**src/rtl/uart_word_writer.sv**
```systemverilog
// Drains words from a show-ahead FIFO and serialises them byte by byte as
// 8-bit UART frames with optional parity and one or two stop bits.
`ifndef DATA_WIDTH
`define DATA_WIDTH 32
`endif

module uart_word_writer #(
  parameter int DATA_WIDTH   = `DATA_WIDTH,
  parameter int CLKS_PER_BIT = 16,
  parameter int MSB_FIRST    = 0,
  parameter int PARITY       = 0,
  parameter int STOP_BITS    = 1
) (
  input  logic                  clk,
  input  logic                  rst,
  output logic                  tx,
  input  logic                  fifo_empty,
  input  logic [DATA_WIDTH-1:0] fifo_data,
  output logic                  fifo_read_en,
  output logic                  busy,
  output logic [15:0]           words_sent
);

  localparam int NUM_BYTES = DATA_WIDTH / 8;
  localparam int BYTE_W    = (NUM_BYTES > 1) ? $clog2(NUM_BYTES) : 1;
  localparam int CNT_W     = $clog2(CLKS_PER_BIT);

  localparam logic [CNT_W-1:0]  CNT_RELOAD = CNT_W'(CLKS_PER_BIT - 1);
  localparam logic [BYTE_W-1:0] LAST_BYTE  = BYTE_W'(NUM_BYTES - 1);
  localparam logic              STOP_LAST  = 1'(STOP_BITS - 1);

  typedef enum logic [2:0] {IDLE, FETCH, START, DATA, PAR, STOP} state_t;

  state_t                  state_q, state_d;
  logic [CNT_W-1:0]        cnt_q, cnt_d;
  logic [2:0]              bit_q, bit_d;
  logic [BYTE_W-1:0]       byte_q, byte_d;
  logic                    stop_q, stop_d;
  logic [DATA_WIDTH-1:0]   word_q;
  logic [15:0]             words_q, words_d;
  logic                    tx_q, tx_d;
  logic                    rd_q, rd_d;

  logic [BYTE_W-1:0]       byte_sel;
  logic [7:0]              cur_byte;
  logic                    parity_bit;
  logic                    bit_done;

  always_comb begin
    byte_sel   = (MSB_FIRST != 0) ? (LAST_BYTE - byte_q) : byte_q;
    cur_byte   = word_q[{byte_sel, 3'b000} +: 8];
    parity_bit = (PARITY == 2) ? ~(^cur_byte) : ^cur_byte;
    bit_done   = (cnt_q == '0);
  end

  // NOTE: every variable gets a default before the case, so no path can infer a latch.
  always_comb begin
    state_d = state_q;
    cnt_d   = cnt_q;
    bit_d   = bit_q;
    byte_d  = byte_q;
    stop_d  = stop_q;
    words_d = words_q;

    unique case (state_q)
      IDLE: begin
        if (!fifo_empty) state_d = FETCH;
      end
      FETCH: begin
        state_d = START;
        cnt_d   = CNT_RELOAD;
        byte_d  = '0;
      end
      START: begin
        if (bit_done) begin
          state_d = DATA;
          cnt_d   = CNT_RELOAD;
          bit_d   = '0;
        end else begin
          cnt_d = cnt_q - 1'b1;
        end
      end
      DATA: begin
        if (bit_done) begin
          cnt_d = CNT_RELOAD;
          if (bit_q == 3'd7) begin
            state_d = (PARITY != 0) ? PAR : STOP;
            stop_d  = 1'b0;
          end else begin
            bit_d = bit_q + 1'b1;
          end
        end else begin
          cnt_d = cnt_q - 1'b1;
        end
      end
      PAR: begin
        if (bit_done) begin
          state_d = STOP;
          cnt_d   = CNT_RELOAD;
          stop_d  = 1'b0;
        end else begin
          cnt_d = cnt_q - 1'b1;
        end
      end
      STOP: begin
        if (!bit_done) begin
          cnt_d = cnt_q - 1'b1;
        end else if (stop_q != STOP_LAST) begin
          stop_d = 1'b1;
          cnt_d  = CNT_RELOAD;
        end else if (byte_q < LAST_BYTE) begin
          // Next byte of the same word follows with no idle gap.
          byte_d  = byte_q + 1'b1;
          state_d = START;
          cnt_d   = CNT_RELOAD;
        end else begin
          words_d = words_q + 16'd1;
          state_d = IDLE;
          cnt_d   = '0;
        end
      end
      default: state_d = IDLE;
    endcase
  end

  // tx is computed from the next state so the registered line lines up with the state.
  always_comb begin
    tx_d = 1'b1;
    unique case (state_d)
      START:   tx_d = 1'b0;
      DATA:    tx_d = cur_byte[bit_d];
      PAR:     tx_d = parity_bit;
      default: tx_d = 1'b1;
    endcase
    rd_d = (state_d == FETCH);
  end

  // NOTE: state registers use non-blocking assignments so all flops update from pre-edge values.
  always_ff @(posedge clk) begin
    if (!rst) begin
      state_q <= IDLE;
      cnt_q   <= '0;
      bit_q   <= '0;
      byte_q  <= '0;
      stop_q  <= 1'b0;
      // NOTE: the word register is cleared too, so an aborted word never leaks into a later frame.
      word_q  <= '0;
      words_q <= '0;
      tx_q    <= 1'b1;
      rd_q    <= 1'b0;
    end else begin
      state_q <= state_d;
      cnt_q   <= cnt_d;
      bit_q   <= bit_d;
      byte_q  <= byte_d;
      stop_q  <= stop_d;
      words_q <= words_d;
      tx_q    <= tx_d;
      rd_q    <= rd_d;
      if (state_q == FETCH) word_q <= fifo_data;
    end
  end

  assign tx           = tx_q;
  assign fifo_read_en = rd_q;
  assign busy         = (state_q != IDLE);
  assign words_sent   = words_q;

endmodule

```
**config.mk**
```make
export PLATFORM = ihp-sg13g2
export DESIGN_NAME = uart_word_writer
export DESIGN_NICKNAME = d
export VERILOG_FILES = /design/src/rtl/uart_word_writer.sv
export SDC_FILE = /design/constraint.sdc
export NUM_CORES = 1
export LEC_CHECK = 0
export ABC_AREA = 1
export BUFFER_PORTS_ARGS = -buffer_cell sg13g2_buf_2
export CAP_MARGIN = 30
export CORE_ASPECT_RATIO = 0.5
export CORE_MARGIN = 22
export CORE_UTILIZATION = 30
export DETAILED_ROUTE_END_ITERATION = 12
export PLACE_DENSITY = 0.51
export SETUP_SLACK_MARGIN = 0.5
export SLEW_MARGIN = 25
export SYNTH_ARGS = -nofsm -noshare
export SYNTH_HDL_FRONTEND = slang
export SYNTH_SLANG_ARGS = --single-unit
```
**constraint.sdc**
```tcl
create_clock -name clk -period 1.55 [get_ports clk]
set_clock_uncertainty 0.2 [all_clocks]
set_input_delay 0.155 -clock clk [delete_from_list [all_inputs] [get_ports clk]]
set_output_delay 0.155 -clock clk [all_outputs]
set_load 0.05 [all_outputs]
```
==> impl_metrics.csv, run 1 <==
group,metric,value,unit
sta,period_minus_slack,1.47,ns
sta,relSlewSlack,92.5,%
sta,slew_violations,0,
die,well_tap_count,0,
critical_path,end_kind,"flop",
critical_path,path_cells,"inv_2 -> nor2_2 -> inv_2 -> nor2_2 -> nand3_1 -> buf_4 -> nor4_2 -> nand2_2 -> nor2b_2 -> nand2_2 -> nor2b_2 -> nor2_1 -> nor3_1",
die,io_pins,54,
clock_tree,clockBufferDepth,2,
sta,fmax,679,MHz
detailed_routing,dr.pass1.iters,4,
global_routing,grt_pass1_vias,3467,
pwr,power.switching,1.12,mW
final_layout,fin_util,50.2,%
clock_tree,cts_sinks,62,
die,core_area,19500,um2
detailed_routing,drt_wl_total,13400,um
die,rows,26,
yosys,synth_top_area_share,51.2,%
global_routing,grtUsageTotal,5.25,%
clock_tree,clk_latency,0.29,ns
final_layout,finalInstanceArea,9780,um2
clock_tree,cts_buffers,17,
status,status,"finished, violations left",
pwr,power,5.64,mW
job,cap_violations,0,
yosys,ys.flop_type,"dfrbpq_1",
sta,tns,0,ns
pwr,p_int,4.52,mW
yosys,ys_top_cells_by_area,"dfrbpq_1 (51%), a21oi_1 (8.9%), nand2_1 (6.6%)",
critical_path,cp.required,1.51,ns
final_layout,layout.nets,712,
detailed_routing,drt_iter0_markers,163,
pwr,p_leak,690,nW
die,die_area,34800,um2
sta,period_share,95.1,%
die,die_y,143,um
placement,dpl.hpwl,9350,um
critical_path,crit_fanout,3,
pwr,p_seq_share,42.5,%
clock_tree,hold_buffers,33,
sta,fanout_violations,1,
detailed_routing,via_per_inst,4.75,
detailed_routing,post_drt_wl_per_cell,19.5,um
sta,worstMarginPinSlew,0.189,ns
yosys,syn_area,5930,um2
yosys,synth.distinct_cells,26,
critical_path,cp_data_arrival_time,1.43,ns
sta,timing.hold.ws,-0.0961,ns
status,violations,"negative hold slack, max-fanout violations",
detailed_routing,vias,3274,
yosys,netlist_instances,416,
final_layout,insertedDiodeCount,0,
pwr,vdd.ir_drop.worst,9.10,mV
global_routing,overflow,0,
die,start_util,30.4,%
worst_hold_path,min_path_type,"in2reg",
pwr,combPwrFrac,17.6,%
yosys,yosysTopAreaCell,"dfrbpq_1",
sta,setup_viol,0,
global_routing,grt_max_degree,17,
pwr,power_density,577,nW/um2
final_layout,num-fill-cells,1114,
global_routing,grt_first_pass_wirelength,20800,um
pwr,p_clk_share,39.9,%
yosys,yosys-top-cells-count,"dfrbpq_1 (62), inv_1 (59), a21oi_1 (58), nand2_1 (54), nor2_1 (50)",
sta,grt_setup_unrepaired,"true",
placement,pre_cts_ws,-0.0190,ns
clock_tree,htreeDepth,4,
critical_path,worstSetupPathType,"reg2reg",
detailed_routing,drc_errors,0,
die,die_width,243,um
detailed_routing,ant_nets,0,
placement,placement.io_buffers,53,
yosys,ys_seq_area_share,51.2,%
sta,hold_viol_final,6,
sta,fin_ws,0.0765,ns
yosys,yosysMostFrequentCell,"dfrbpq_1",
critical_path,start_kind,"flop",
yosys,synth-seq-cells,62,
critical_path,cp_slowest_stage_delay,0.19,ns
placement,dp.cells,558,
clock_tree,cts_root_buffer,"buf_8",
clock_tree,cts_tree,"built",
pwr,switching_share,19.9,%
critical_path,slowest_stage,"dfrbpq_2",
clock_tree,cts.reportedPaths.clkPinSlew,0.03,ns
placement,post_dp_cell_area,7110,um2
final_layout,drive_above_1_share,28.0,%
yosys,syn_area_per_cell,14.2,um2
yosys,ys.warnings.count,1,
final_layout,area_delta_synth_final,64.9,%
global_routing,antenna_found_initial,0,
final_layout,final_cells,689,
placement,place.gp.congestion,0.479,
cell usage in the layout, fill, tap and decap left out, types with 18 or more instances in the layout:
| cell type | n |
|---|---|
| buf_1 | 80 |
| buf_2 | 64 |
| tiehi | 62 |
| inv_1 | 52 |
| dfrbpq_1 | 51 |
| a21oi_1 | 48 |
| nand2_1 | 41 |
| o21ai_1 | 40 |
| nor2_1 | 34 |
| dlygate4sd3_1 | 33 |
| nand3_1 | 24 |
| buf_16 | 23 |
| nor2_2 | 19 |
| buf_8 | 18 |
layout make-up:
class	count	area [um2]	area share, %
clock buffer	29	836	8.56
clock inverter	2	10.9	0.111
inverter	64	388	3.97
multi-input combinational	275	2610	26.7
sequential	62	3060	31.3
tie	62	450	4.60
timing repair buffer	195	2420	24.7
power by group through the flow:
stage                     sequential, mW  clock (mW)  combinational (mW)
after floorplan                     2.41           0               0.375
after global placement              2.41           0               0.533
after detailed placement            2.41           0               0.538
after CTS                           2.40        2.30               0.836
after global routing                2.41        2.36                1.08
final                               2.40        2.25               0.996
worst max-delay path, delay by kind of cell, from the launching register on:
| kind | cells | cell delay (ns) |
|---|---|---|
| flops | 1 | 0.19 |
| buf+inv | 3 | 0.18 |
| simple gates | 10 | 0.77 |
state kept, by name (all words and copies together) (netlist names):
| name | flops |
|---|---|
| word_q | 32 |
| words_sent | 16 |
| cnt_q | 4 |
| bit_q | 3 |
| state_q | 3 |
| byte_q | 2 |
| fifo_read_en | 1 |
| tx | 1 |
routing by layer:
| metal | global-route usage [%] | share of wire (%) | vias to the layer above | routed length (um) |
|---|---|---|---|---|
| Metal5 | 0 | 0 | - | 0 |
| Metal2 | 13.0 | 56 | 1360 | 7510 |
| Metal1 | - | - | 1865 | - |
| Metal4 | 0.157 | 2.2 | 0 | 300 |
| Metal3 | 8.48 | 42 | 49 | 5610 |
worst paths after layout:
| path | startpoint | end | slack, ns | cells after the start |
|---|---|---|---|---|
| max | state_q[2] | words_sent[10] | 0.08 | 13 |
| max reg2reg | state_q[2] | words_sent[10] | 0.08 | 13 |
| min reg2reg | word_q[15] | word_q[15] | 0.09 | 2 |
| min | rst | words_sent[13] | -0.1 | 3 |
cells by family after synthesis:
family | share of synthesized area, %
AO/OA/AOI/OAI | 15.2
XOR/XNOR | 1.96
buffers and inverters | 7.96
flip-flops | 51.2
other | 0.122
AND/OR/NAND/NOR | 23.5
repair_timing:
item,in CTS,in global routing
setup buffers,53,14
endpoints found under the hold margin,40,6
resized for setup,82,40
pin swaps,20,33
setup endpoints to repair,66,70
gates cloned,0,0
Power figures use the tool's default switching activity.
==> run 2: changes to the inputs <==
PLACE_DENSITY = not set   (was 0.51)
==> impl_metrics.csv, run 2 (same netlist as run 1, synthesis figures left out) <==
group,metric,value,unit
status,status,"finished, violations left",
status,violations,"max-fanout violations",
detailed_routing,drc_errors,0,
critical_path,path_cells,"inv_4 -> nor2_2 -> inv_2 -> nor2_2 -> nand3_1 -> buf_4 -> nor4_2 -> nand2_2 -> nor2b_2 -> nand2_2 -> nor2b_2 -> nor2_1 -> nor3_1",
detailed_routing,via_per_inst,5.07,
die,die_y,143,um
critical_path,cp_slowest_stage_delay,0.20,ns
clock_tree,cts_tree,"built",
detailed_routing,drt_wl_total,14500,um
sta,setup_viol,0,
placement,dpl.hpwl,9160,um
final_layout,final_cell_mix,"buf_1 (65), tiehi (62), buf_2 (61)",
pwr,power,5.68,mW
detailed_routing,wl_metal3,5240,um
detailed_routing,ant_nets,0,
sta,relSlewSlack,91.3,%
sta,grt_setup_unrepaired,"true",
clock_tree,htreeDepth,4,
clock_tree,clockBufferDepth,2,
final_layout,largest_reg_flops,32,
pwr,p_leak,681,nW
die,well_tap_count,0,
die,io_pins,54,
sta,fanout_violations,1,
critical_path,start_kind,"flop",
final_layout,regMostFlops,"word_q",
die,rows,26,
worst_hold_path,min_path_type,"in2reg",
pwr,power_density,565,nW/um2
sta,worstMarginPinSlew,0.217,ns
clock_tree,cts.reportedPaths.clkPinSlew,0.03,ns
global_routing,grt_max_degree,17,
sta,fin_ws,0.0367,ns
die,die_area,34800,um2
final_layout,insertedDiodeCount,0,
detailed_routing,post_drt_wl_per_cell,21.3,um
final_layout,drive_above_1_share,31.5,%
sta,fmax,661,MHz
global_routing,overflow,0,
detailed_routing,drt_iter0_markers,175,
final_layout,fin_util,51.6,%
die,core_area,19500,um2
global_routing,grt_first_pass_wirelength,21200,um
die,die_width,243,um
global_routing,antenna_found_initial,0,
sta,tns,0,ns
placement,placement.io_buffers,53,
sta,period_minus_slack,1.51,ns
clock_tree,cts_sinks,62,
critical_path,slowest_stage,"dfrbpq_2",
final_layout,area_delta_synth_final,69.6,%
critical_path,crit_fanout,3,
sta,hold_viol_final,0,
final_layout,layout.nets,704,
detailed_routing,vias,3458,
detailed_routing,wl_metal2,8650,um
global_routing,grt_pass1_vias,3456,
final_layout,num-fill-cells,1075,
clock_tree,cts_buffers,17,
global_routing,grtUsageTotal,5.38,%
clock_tree,cts_root_buffer,"buf_8",
pwr,vdd.ir_drop.worst,8.42,mV
placement,place.gp.congestion,0.495,
die,start_util,30.4,%
sta,slew_violations,0,
detailed_routing,dr.pass1.iters,4,
sta,period_share,97.6,%
critical_path,cp.required,1.51,ns
critical_path,cp_data_arrival_time,1.47,ns
detailed_routing,dr_wl_metal4,619,um
critical_path,end_kind,"flop",
clock_tree,clk_latency,0.29,ns
final_layout,layout_commonest_cell,"buf_1",
critical_path,worstSetupPathType,"reg2reg",
job,cap_violations,0,
placement,pre_cts_ws,-0.0343,ns
==> run 2: changes by cell type in the layout (fill, tap and decap cells not counted), sizes merged <==
cell / previous run / this run
buf: 191 / 182
dlygate4sd3: 33 / 35
==> run 2: power breakdown <==
| group | total (mW) | internal (mW) | switching, mW |
|---|---|---|---|
| Clock | 2.25 | 1.64 | 0.612 |
| Sequential | 2.40 | 2.36 | 0.0457 |
| Combinational | 1.03 | 0.551 | 0.479 |
| Total | 5.68 | 4.55 | 1.14 |
==> run 2: layout make-up <==
class                      instances  area [um2]  area share, %
clock buffer                      30         844           8.39
multi-input combinational        275        2700           26.9
timing repair buffer             187        2580           25.7
inverter                          64         408           4.06
tie                               62         450           4.47
sequential                        62        3060           30.4
clock inverter                     2        10.9          0.108
==> run 2: worst paths after layout <==
| path | from | cells after the start | endpoint | slack, ns |
|---|---|---|---|---|
| worst min register to register | word_q[3] | 2 | word_q[3] | 0.09 |
| worst max register to register | state_q[2] | 13 | words_sent[10] | 0.04 |
| worst min-delay path | rst | 4 | word_q[5] | 0.02 |
| worst max-delay path | state_q[2] | 13 | words_sent[10] | 0.04 |
==> run 2: repair_timing <==
| item | 4_1_cts | 5_1_grt |
|---|---|---|
| pin swaps | 30 | 29 |
| endpoints found under the hold margin | 39 | 0 |
| hold buffers | 35 | 0 |
| setup endpoints to repair | 63 | 72 |
| resized for setup | 82 | 82 |
| setup buffers | 50 | 12 |
==> run 2: per-stage QoR <==
step	hold slack, ns	area, um2	std cells
after CTS	0.00372	9420	670
after detailed placement	0.0879	7070	553
after global placement	0.0817	7070	553
final	0.0216	10100	682
after global routing	0.0483	10100	682
after floorplan	0.0536	6460	477
==> run 2: metal layers <==
metal | up-vias | GRT usage, % | part of all wire, %
Metal1 | 1860 | - | -
Metal2 | 1501 | 14.8 | 60
Metal3 | 93 | 7.45 | 36
Metal4 | 4 | 0.262 | 4.3
Metal5 | - | 0 | 0.021
==> run 2: worst max-delay path, delay by kind of cell, from the launching register on <==
kind / cells / cell delay, ns
buf+inv: 3 / 0.20
simple gates: 10 / 0.77
flops: 1 / 0.20
